<file path="src/rtl/alu_pkg.sv">
// Shared definitions for the pipelined carry look-ahead adder/subtractor:
// lookahead group width, result flag bundle and the overflow helper.
package alu_pkg;

    // Bits covered by one first-level carry look-ahead group.
    localparam int GROUP_W = 4;

    // Status flags produced alongside the result.
    typedef struct packed {
        logic cout;   // carry out of the MSB (subtract: 1 = no borrow)
        logic ovf;    // two's-complement signed overflow
        logic zero;   // result is all zeros
    } flags_t;

    // Signed overflow occurs when the carry into the MSB differs from the
    // carry out of it.
    function automatic logic signed_ovf(input logic c_out, input logic c_into_msb);
        return c_out ^ c_into_msb;
    endfunction

endpackage

</file>
<file path="src/rtl/cla_adder_half.sv">
// Combinational N-bit adder built from 4-bit carry look-ahead groups.
// Group generate/propagate terms feed a second-level lookahead that produces
// every group carry-in directly from the operands and cin.
module cla_adder_half
    import alu_pkg::*;
#(
    parameter int N = 16
) (
    input  logic [N-1:0] a,
    input  logic [N-1:0] b,
    input  logic         cin,
    output logic [N-1:0] sum,
    output logic         cout,
    output logic         c_msb
);

    localparam int NG = N / GROUP_W;

    logic [N-1:0]  g;
    logic [N-1:0]  p;
    logic [NG-1:0] grp_g;
    logic [NG-1:0] grp_p;
    logic [NG:0]   grp_c;
    logic [N:0]    c;

    assign g = a & b;
    assign p = a ^ b;

    // Two-level lookahead: group G/P, group carries, then per-bit carries.
    always_comb begin : lookahead
        logic t;
        logic pp;
        t     = 1'b0;
        pp    = 1'b1;
        grp_g = '0;
        grp_p = '0;
        grp_c = '0;
        c     = '0;

        // Group generate/propagate: G = g3 | p3 g2 | p3 p2 g1 | p3 p2 p1 g0
        for (int k = 0; k < NG; k++) begin
            t  = 1'b0;
            pp = 1'b1;
            for (int j = GROUP_W - 1; j >= 0; j--) begin
                t  = t | (pp & g[k*GROUP_W + j]);
                pp = pp & p[k*GROUP_W + j];
            end
            grp_g[k] = t;
            grp_p[k] = pp;
        end

        // Second level: each group carry-in expanded over all lower groups.
        grp_c[0] = cin;
        for (int k = 0; k < NG; k++) begin
            t  = 1'b0;
            pp = 1'b1;
            for (int j = k; j >= 0; j--) begin
                t  = t | (pp & grp_g[j]);
                pp = pp & grp_p[j];
            end
            grp_c[k+1] = t | (pp & cin);
        end

        // Bit carries inside each group, looked ahead from the group carry-in.
        for (int k = 0; k < NG; k++) begin
            for (int i = 0; i < GROUP_W; i++) begin
                t  = 1'b0;
                pp = 1'b1;
                for (int j = i - 1; j >= 0; j--) begin
                    t  = t | (pp & g[k*GROUP_W + j]);
                    pp = pp & p[k*GROUP_W + j];
                end
                c[k*GROUP_W + i] = t | (pp & grp_c[k]);
            end
        end
        c[N] = grp_c[NG];
    end

    assign sum   = p ^ c[N-1:0];
    assign cout  = c[N];
    assign c_msb = c[N-1];

endmodule

</file>
<file path="src/rtl/cla_addsub_pipe.sv">
// Two-stage pipelined adder/subtractor. Stage 1 adds the low half and
// registers the mid carry with the high-half operands; stage 2 adds the high
// half and registers the full result with its flags. Valid/ready on both
// sides with full backpressure and one operation per cycle.
// WIDTH must be a multiple of 8 so each half is a whole number of groups.
module cla_addsub_pipe
    import alu_pkg::*;
#(
    parameter int WIDTH = 32
) (
    input  logic             clk,
    input  logic             rst,
    input  logic             in_valid,
    output logic             in_ready,
    input  logic [WIDTH-1:0] in_a,
    input  logic [WIDTH-1:0] in_b,
    input  logic             in_sub,
    output logic             out_valid,
    input  logic             out_ready,
    output logic [WIDTH-1:0] out_sum,
    output logic             out_cout,
    output logic             out_ovf,
    output logic             out_zero
);

    localparam int HALF = WIDTH / 2;

    // Stage-1 register contents; width-dependent, so declared locally.
    typedef struct packed {
        logic [HALF-1:0] lo_sum;
        logic            mid_c;
        logic [HALF-1:0] hi_a;
        logic [HALF-1:0] hi_b;
    } stage1_t;

    function automatic logic all_zero(input logic [WIDTH-1:0] v);
        return ~|v;
    endfunction

    logic [WIDTH-1:0] b_cond;
    logic [HALF-1:0]  lo_sum;
    logic             lo_cout;
    logic             lo_cmsb_unused;
    logic [HALF-1:0]  hi_sum;
    logic             hi_cout;
    logic             hi_cmsb;

    logic             vld_p1;
    logic             vld_p2;
    stage1_t          s1_p1;
    logic [WIDTH-1:0] sum_p2;
    flags_t           flg_p2;

    logic             s2_load;
    logic             s1_adv;
    logic             accept;

    // Operand conditioning: subtraction is A + ~B + 1.
    assign b_cond = in_sub ? ~in_b : in_b;

    // Handshake control; in_ready depends only on state and out_ready.
    assign s2_load  = !vld_p2 || out_ready;
    assign s1_adv   = vld_p1 && s2_load;
    assign in_ready = !vld_p1 || s2_load;
    assign accept   = in_valid && in_ready;

    cla_adder_half #(.N(HALF)) u_lo (
        .a     (in_a[HALF-1:0]),
        .b     (b_cond[HALF-1:0]),
        .cin   (in_sub),
        .sum   (lo_sum),
        .cout  (lo_cout),
        .c_msb (lo_cmsb_unused)
    );

    // ---- stage 1 -> stage 2 boundary ----

    cla_adder_half #(.N(HALF)) u_hi (
        .a     (s1_p1.hi_a),
        .b     (s1_p1.hi_b),
        .cin   (s1_p1.mid_c),
        .sum   (hi_sum),
        .cout  (hi_cout),
        .c_msb (hi_cmsb)
    );

    // Stage valid bits: set on fill, cleared when the stage drains unrefilled.
    always_ff @(posedge clk or posedge rst) begin
        if (rst) begin
            vld_p1 <= 1'b0;
            vld_p2 <= 1'b0;
        end else begin
            vld_p1 <= accept || (vld_p1 && !s1_adv);
            vld_p2 <= s1_adv || (vld_p2 && !out_ready);
        end
    end

    // Stage-1 data: low-half sum, mid carry and high-half operands on accept.
    always_ff @(posedge clk or posedge rst) begin
        if (rst) begin
            s1_p1 <= '0;
        end else if (accept) begin
            s1_p1.lo_sum <= lo_sum;
            s1_p1.mid_c  <= lo_cout;
            s1_p1.hi_a   <= in_a[WIDTH-1:HALF];
            s1_p1.hi_b   <= b_cond[WIDTH-1:HALF];
        end
    end

    // Stage-2 data: full result and flags when stage 1 hands over.
    always_ff @(posedge clk or posedge rst) begin
        if (rst) begin
            sum_p2 <= '0;
            flg_p2 <= '0;
        end else if (s1_adv) begin
            sum_p2      <= {hi_sum, s1_p1.lo_sum};
            flg_p2.cout <= hi_cout;
            flg_p2.ovf  <= signed_ovf(hi_cout, hi_cmsb);
            flg_p2.zero <= all_zero({hi_sum, s1_p1.lo_sum});
        end
    end

    assign out_valid = vld_p2;
    assign out_sum   = sum_p2;
    assign out_cout  = flg_p2.cout;
    assign out_ovf   = flg_p2.ovf;
    assign out_zero  = flg_p2.zero;

endmodule

</file>
<file path="config.mk">
export PLATFORM = asap7
export DESIGN_NAME = cla_addsub_pipe
export DESIGN_NICKNAME = d
export VERILOG_FILES = /design/src/rtl/alu_pkg.sv /design/src/rtl/cla_adder_half.sv /design/src/rtl/cla_addsub_pipe.sv
export SDC_FILE = /design/constraint.sdc
export NUM_CORES = 1
export LEC_CHECK = 0
export BUFFER_PORTS_ARGS = -buffer_cell BUFx2_ASAP7_75t_R
export CORE_UTILIZATION = 59
export CORNER = WC
export CTS_BUF_LIST = BUFx8_ASAP7_75t_R
export DETAILED_ROUTE_END_ITERATION = 8
export PLACE_DENSITY = 0.94
export SYNTH_ARGS = -nofsm -noshare
export SYNTH_HDL_FRONTEND = slang
export SYNTH_SLANG_ARGS = --single-unit
export TNS_END_PERCENT = 1
</file>
<file path="constraint.sdc">
# times in ps, capacitances in fF
create_clock -name clk -period 910 [get_ports clk]
set_input_delay 136.5 -clock clk [delete_from_list [all_inputs] [get_ports clk]]
set_output_delay 136.5 -clock clk [all_outputs]
set_load 0.5 [all_outputs]
</file>
==> results of run 1 <==
cell usage in the layout (no fill, tap or decap), types with 7 or more instances in the layout:
cell type	instances
AND2x2	14
AND3x1	9
AO21x1	17
AOI21x1	8
BUFx2	106
BUFx8	9
DFFASRHQNx1	86
FAx1	19
INVx1	69
MAJx2	10
NAND2x1	69
NOR2x1	7
OA211x2	9
OA21x2	81
OR3x1	15
TIEHIx1	86
XNOR2x1	11
XNOR2x2	27
XOR2x2	31
synth_stat cells (10+ instances only):
| cell | number | area [um^2] |
|---|---|---|
| XOR2x2 | 31 | 4.972 |
| NAND2x1 | 69 | 6.036 |
| XNOR2x1 | 11 | 1.925 |
| DFFASRHQNx1 | 86 | 32.60 |
| XNOR2x2 | 27 | 4.330 |
| OA21x2 | 81 | 8.267 |
| INVx1 | 70 | 3.062 |
| AND2x2 | 14 | 1.225 |
| OR3x1 | 15 | 1.312 |
| FAx1 | 19 | 3.878 |
| MAJx2 | 10 | 1.312 |
| AO21x1 | 17 | 1.487 |
| BUFx2 | 22 | 1.604 |
worst max path at each step:
| stage | end | slack [ps] | depth (start not counted) |
|---|---|---|---|
| detailed placement | s1_p1[32]$_DFFE_PP0P_ | 48 | 15 |
| global route | out_zero$_DFFE_PP0P_ | 38 | 15 |
| global placement | s1_p1[32]$_DFFE_PP0P_ | 71 | 14 |
| floorplan | out_zero$_DFFE_PP0P_ | 96 | 16 |
| finish | out_zero$_DFFE_PP0P_ | 67 | 15 |
| CTS | out_zero$_DFFE_PP0P_ | 71 | 15 |
logic make-up (layout without fill, tap and decap cells):
kind of cell / count (synthesis) / after routing / share of synthesized area (%)
compound gates: 130 / 130 / 17.52
xor+xnor: 70 / 70 / 14.24
fa+ha+maj: 29 / 29 / 6.483
buf+inv: 96 / 197 / 6.374
flops: 86 / 86 / 40.72
other cells: 1 / 86 / 0.05463
simple gates: 131 / 131 / 14.61
area by class of cell:
type,count,area share (%)
multi-input combinational,360,44.48
sequential,86,34.27
timing repair buffer,110,8.553
tie,86,3.955
inverter,71,3.357
tap,84,2.575
clock buffer,9,1.655
clock inverter,7,1.150
through the flow:
| step | area [um^2] | setup WS (ps) | std cells | utilization, % |
|---|---|---|---|---|
| 3_3_place_gp | 92.45 | 70.88 | 797 | 70.22 |
| 5_1_grt | 95.12 | 37.80 | 813 | 72.25 |
| 4_1_cts | 95.12 | 71.33 | 813 | 72.25 |
| 3_5_place_dp | 92.45 | 48.42 | 797 | 70.22 |
| 2_1_floorplan | 83.78 | 96.25 | 628 | - |
| 6_report | 95.12 | 67.40 | 813 | 72.25 |
flip-flops by register name, summed over array words and instances, names as in the netlist:
name,count
out_cout,1
out_zero,1
out_valid,1
out_sum,32
vld_p1,1
s1_p1,49
out_ovf,1
metal layers:
layer	GRT usage, %	up-vias
M1	-	1982
M2	22.55	2926
M3	19.08	402
M4	2.952	67
M5	4.113	0
M6	0	0
M7	0	-
power breakdown:
group          total [mW]  internal [mW]  leakage (nW)  switching (mW)
clock network      0.0641         0.0300          40.9          0.0341
logic               0.140         0.0782           551          0.0609
registers           0.134          0.115           229          0.0183
total               0.338          0.224           821           0.113
==> impl_metrics.csv, run 1 <==
group,metric,value,unit
run_status,status,"finished, final reports clean",
synth,syn_inst,543,
detailed_routing,wl_m4,199,um
detailed_routing,vias_per_cell,6.614,
die,core_area,131.7,um^2
cells_and_area,final_nets,812,
synth,ys.flop_type,"DFFASRHQNx1",
worst_hold_path,whs_endpoint,"out_valid$_DFF_PP0_",
cells_and_area,multi_input_area,42.31,um^2
detailed_routing,totalWireLength,1460,um
sta,timing.fmax,1.187,GHz
die,die_x,13.65,um
sta,layout_min_cycle_time,842.6,ps
setup_path,crit_start,"s1_p1[22]$_DFFE_PP0P_",
cells_and_area,syn_to_final_growth,18.81,%
setup_path,reg2reg_to,"out_zero$_DFFE_PP0P_",
detailed_routing,wl_m3,697,um
power_and_ir_drop,leakage,821.3,nW
sta,min_period_over_period,92.59,%
sta,setup_viol,0,
clocking,cts_htree_levels,3,
cells_and_area,antenna_cells,0,
die,rows,42,
sta,tightest_slew,242.1,ps
die,fp.dieArea,186.3,um^2
cells_and_area,drive_above_1_share,42.52,%
setup_path,cp-end-kind,"flip-flop",
grt,grt_overflow,0,
clocking,cts_num_sinks,86,
clocking,clockBufferDepth,2,
sta,finalMaxSlewViolations,0,
setup_path,reg2reg_depth,15,
synth,syn_area_per_cell,0.1474,um^2
sta,max_slew_margin,24.35,%
setup_path,crit_family,"simple AND/OR/NAND/NOR gates",
flow_run,max_cap_violations,0,
setup_path,path_buf_inv,2,
power_and_ir_drop,peakVddDrop,0.001575,V
setup_path,crit_type,"reg2reg",
detailed_routing,num_vias,5377,
grt,grt_use_total,9.855,%
sta,final.setup_skew,6.651,ps
synth,ys_seq_area_share,40.72,%
synth,ys_seq_elements,86,
detailed_routing,wirelength_m2,487,um
setup_path,cpPeakStageDelay,131,ps
place,numPortBuffers,105,
setup_path,path_max_fanout,5,
setup_path,startpoint_type,"flip-flop",
cells_and_area,seqCellArea,32.60,um^2
detailed_routing,postRouteAntennaNets,0,
grt,grt_max_degree,53,
synth,async_flop_share,100.0,%
grt,grt_pass1_wl,2326,um
place,dp_hpwl,1165,um
place,globalplace.congestion,0.5650,
clocking,hold_buffers,0,
die,ioPinCount,106,
setup_path,worstPathArrival,891,ps
die,die_y,13.65,um
power_and_ir_drop,power_density,3551,nW/um^2
worst_hold_path,hp-class,"in2reg",
detailed_routing,dr.pass1.iters,3,
die,start_util,60.81,%
setup_path,cpMaxStageDelayCell,"DFFASRHQNx1",
power_and_ir_drop,power,337.8,uW
cells_and_area,fillers,603,
synth,yosysWarnings,1,
clocking,clkLatencyLatePin,80,ps
detailed_routing,wl_per_cell,1.796,um
worst_hold_path,whs_path_depth,2,
worst_hold_path,hp-start,"out_ready",
detailed_routing,drc,0,
setup_path,cp_cell_sequence,"XNOR2x1, OR5x1, AO21x1, AND2x2, OR3x1, AND2x2, FAx1, INVx1, FAx1, INVx1, AND4x1, AND3x1, AND5x1, AND4x1, AO32x1",
detailed_routing,routed.top_layer,"M5",
clocking,clk_pin_slew,27,ps
setup_path,worstReg2RegStart,"s1_p1[22]$_DFFE_PP0P_",
sta,timing.setup.tns,0,ps
synth,synth_area,80.06,um^2
clocking,root_buffer,"BUFx8",
clocking,cts_buffers,9,
sta,rsz0062_at_grt,"no",
detailed_routing,first_iter_violations,133,
clocking,cts_tree,"built",
synth,synth_cell_type_count,36,
grt,grt_pass1_vias,5014,
clocking,cts-resized-gates,0,
sta,whs,74.93,ps
setup_path,worstPathRequired,958,ps
sta,finalHoldViolations,0,
clocking,post-cts-setup-buffers,0,
setup_path,regToRegSetupSlack,67,ps
No activity file was read; power rests on OpenSTA's default activity.
==> run 2: changes to the inputs <==
==> constraint.sdc (replaced) <==
# times in ps, capacitances in fF
create_clock -name clk -period 910 [get_ports clk]
set_input_delay 182 -clock clk [delete_from_list [all_inputs] [get_ports clk]]
set_output_delay 182 -clock clk [all_outputs]
set_load 0.5 [all_outputs]
==> run 2 against run 1 <==
Register-to-register slack lost 28 ps. Via count rose by 0.33%. Die area did not move. Design area hardly changed. Final cell count is 0.25% higher. Flip-flop and latch count stayed put. Wire length up 0.68%. Fmax fell by 3.2%. Non-clock buffer count up 2. Utilization hardly changed. Critical path type unchanged. Critical endpoint unchanged. Largest cell class unchanged.
==> impl_metrics.csv, run 2 (synthesis gave the netlist of run 1 again) <==
group,metric,value,unit
sta,final.setup_skew,4.900,ps
detailed_routing,wl_per_cell,1.804,um
setup_path,path_buf_inv,2,
clocking,clkLatencyLatePin,78,ps
cells_and_area,fillers,605,
detailed_routing,totalWireLength,1470,um
power_and_ir_drop,power,338.1,uW
flow_run,max_cap_violations,0,
grt,grt_pass1_vias,5128,
die,die_x,13.65,um
clocking,root_buffer,"BUFx8",
setup_path,cp_cell_sequence,"XNOR2x1, OR5x1, AO21x1, AND2x2, OR3x1, AND2x2, FAx1, INVx1, FAx1, INVx1, AND4x1, AND3x1, AND5x1, AND4x1, AO32x1",
sta,rsz0062_at_grt,"no",
place,place_inst,799,
sta,max_slew_margin,23.29,%
detailed_routing,vias_per_cell,6.620,
power_and_ir_drop,intPower,224.0,uW
setup_path,worstReg2RegStart,"s1_p1[22]$_DFFE_PP0P_",
setup_path,regToRegSetupSlack,39,ps
power_and_ir_drop,peakVddDrop,0.001542,V
place,dp_hpwl,1177,um
detailed_routing,num_vias,5395,
power_and_ir_drop,clkPwrFrac,18.9,%
run_status,status,"finished, final reports clean",
clocking,post-cts-setup-buffers,0,
cells_and_area,final_cell_mix,"BUFx2, DFFASRHQNx1, TIEHIx1, OA21x2",
grt,grt_max_degree,66,
place,globalplace.congestion,0.5465,
cells_and_area,seqCellArea,32.60,um^2
setup_path,crit_family,"simple AND/OR/NAND/NOR gates",
power_and_ir_drop,switchingPower,113.3,uW
grt,grt_use_total,10.13,%
worst_hold_path,whs_endpoint,"out_sum[18]$_DFFE_PP0P_",
sta,layout_min_cycle_time,870.9,ps
detailed_routing,postRouteAntennaNets,0,
cells_and_area,final_common_cell,"BUFx2",
die,start_util,60.81,%
die,core_area,131.7,um^2
sta,min_period_over_period,95.70,%
sta,timing.setup.tns,0,ps
place,numPortBuffers,105,
detailed_routing,dr.pass1.iters,3,
clocking,hold_buffers,0,
setup_path,worstPathArrival,919,ps
clocking,cts_buffers,9,
cells_and_area,syn_to_final_growth,18.83,%
grt,grt_pass1_wl,2419,um
sta,finalHoldViolations,0,
worst_hold_path,hp-class,"reg2reg",
power_and_ir_drop,power_density,3554,nW/um^2
sta,tightest_slew,245.5,ps
power_and_ir_drop,p_sw_share,33.50,%
setup_path,path_max_fanout,5,
worst_hold_path,whs_path_depth,1,
power_and_ir_drop,seqPwrFrac,39.7,%
grt,grt_overflow,0,
setup_path,cpPeakStageDelay,130,ps
setup_path,startpoint_type,"flip-flop",
power_and_ir_drop,leakage,825.2,nW
cells_and_area,multi_input_area,42.31,um^2
sta,setup_viol,0,
power_and_ir_drop,p_comb_share,41.4,%
cells_and_area,antenna_cells,0,
die,rows,42,
clocking,cts_num_sinks,86,
clocking,clk_pin_slew,27,ps
setup_path,cp.depth,15,
die,fp.dieArea,186.3,um^2
cells_and_area,drive_above_1_share,42.68,%
cells_and_area,regMostFlops,"s1_p1",
detailed_routing,drc,0,
die,ioPinCount,106,
cells_and_area,final_cells,815,
setup_path,worstPathRequired,958,ps
worst_hold_path,hp-start,"out_sum[18]$_DFFE_PP0P_",
clocking,clockBufferDepth,2,
cells_and_area,largest_reg_flops,49,
detailed_routing,first_iter_violations,130,
clocking,cts_tree,"built",
setup_path,crit_type,"reg2reg",
clocking,cts_htree_levels,3,
setup_path,cpMaxStageDelayCell,"DFFASRHQNx1",
clocking,cts-resized-gates,0,
cells_and_area,final_nets,814,
setup_path,reg2reg_depth,15,
sta,timing.fmax,1.148,GHz
die,die_y,13.65,um
setup_path,reg2reg_to,"out_zero$_DFFE_PP0P_",
sta,finalMaxSlewViolations,0,
setup_path,cp-end-kind,"flip-flop",
==> run 2: cell types whose count changed in the layout (fill, tap and decap cells not counted), sizes merged <==
cell	change
BUF	+2
CKINVDC	-1
INV	+1
==> run 2: area by class of cell <==
class | count | share of cell area, %
clock buffers | 9 | 1.655
clock inverters | 7 | 0.9502
inverters | 71 | 3.356
multi-input cells | 360 | 44.48
tie cells | 86 | 3.954
repair buffers | 112 | 8.766
flip-flops and latches | 86 | 34.27
well taps | 84 | 2.575
==> run 2: how the worst max path moves through the flow <==
stage	startpoint	end	slack, ps
after global routing	s1_p1[16]$_DFFE_PP0P_	out_zero$_DFFE_PP0P_	19
final	s1_p1[22]$_DFFE_PP0P_	out_zero$_DFFE_PP0P_	39
after floorplan	s1_p1[22]$_DFFE_PP0P_	out_zero$_DFFE_PP0P_	96
after detailed placement	in_sub	s1_p1[32]$_DFFE_PP0P_	31
after global placement	in_sub	s1_p1[32]$_DFFE_PP0P_	49
after CTS	s1_p1[22]$_DFFE_PP0P_	out_zero$_DFFE_PP0P_	41
==> run 2: metal layers <==
metal / global-route usage, % / up-vias / part of all wire (%) / routed length, um
M1: - / 1987 / - / -
M4: 2.712 / 62 / 13 / 193
M5: 3.382 / 0 / 4.4 / 65
M2: 24.07 / 2969 / 34 / 497
M6: 0 / 0 / 0 / 0
M3: 19.76 / 377 / 49 / 713
M7: 0 / - / 0 / 0
==> run 2: metrics by stage <==
| step | worst slack [ps] | utilization (%) | area (um^2) | hold slack (ps) |
|---|---|---|---|---|
| 6_report | 39.13 | 72.26 | 95.13 | 92.62 |
| 5_1_grt | 18.58 | 72.26 | 95.13 | 92.72 |
| 4_1_cts | 41.49 | 72.26 | 95.13 | 90.28 |
| 3_5_place_dp | 30.51 | 70.38 | 92.66 | 90.52 |
| 3_3_place_gp | 49.27 | 70.38 | 92.66 | 86.27 |
| 2_1_floorplan | 96.25 | - | 83.78 | 80.65 |
==> run 2: power by group through the flow <==
stage          combinational [mW]  sequential (mW)  clock [mW]
2_1_floorplan               0.109            0.134           0
3_3_place_gp                0.137            0.135           0
3_5_place_dp                0.140            0.136           0
4_1_cts                     0.141            0.134      0.0640
5_1_grt                     0.148            0.136      0.0669
6_report                    0.140            0.134      0.0639
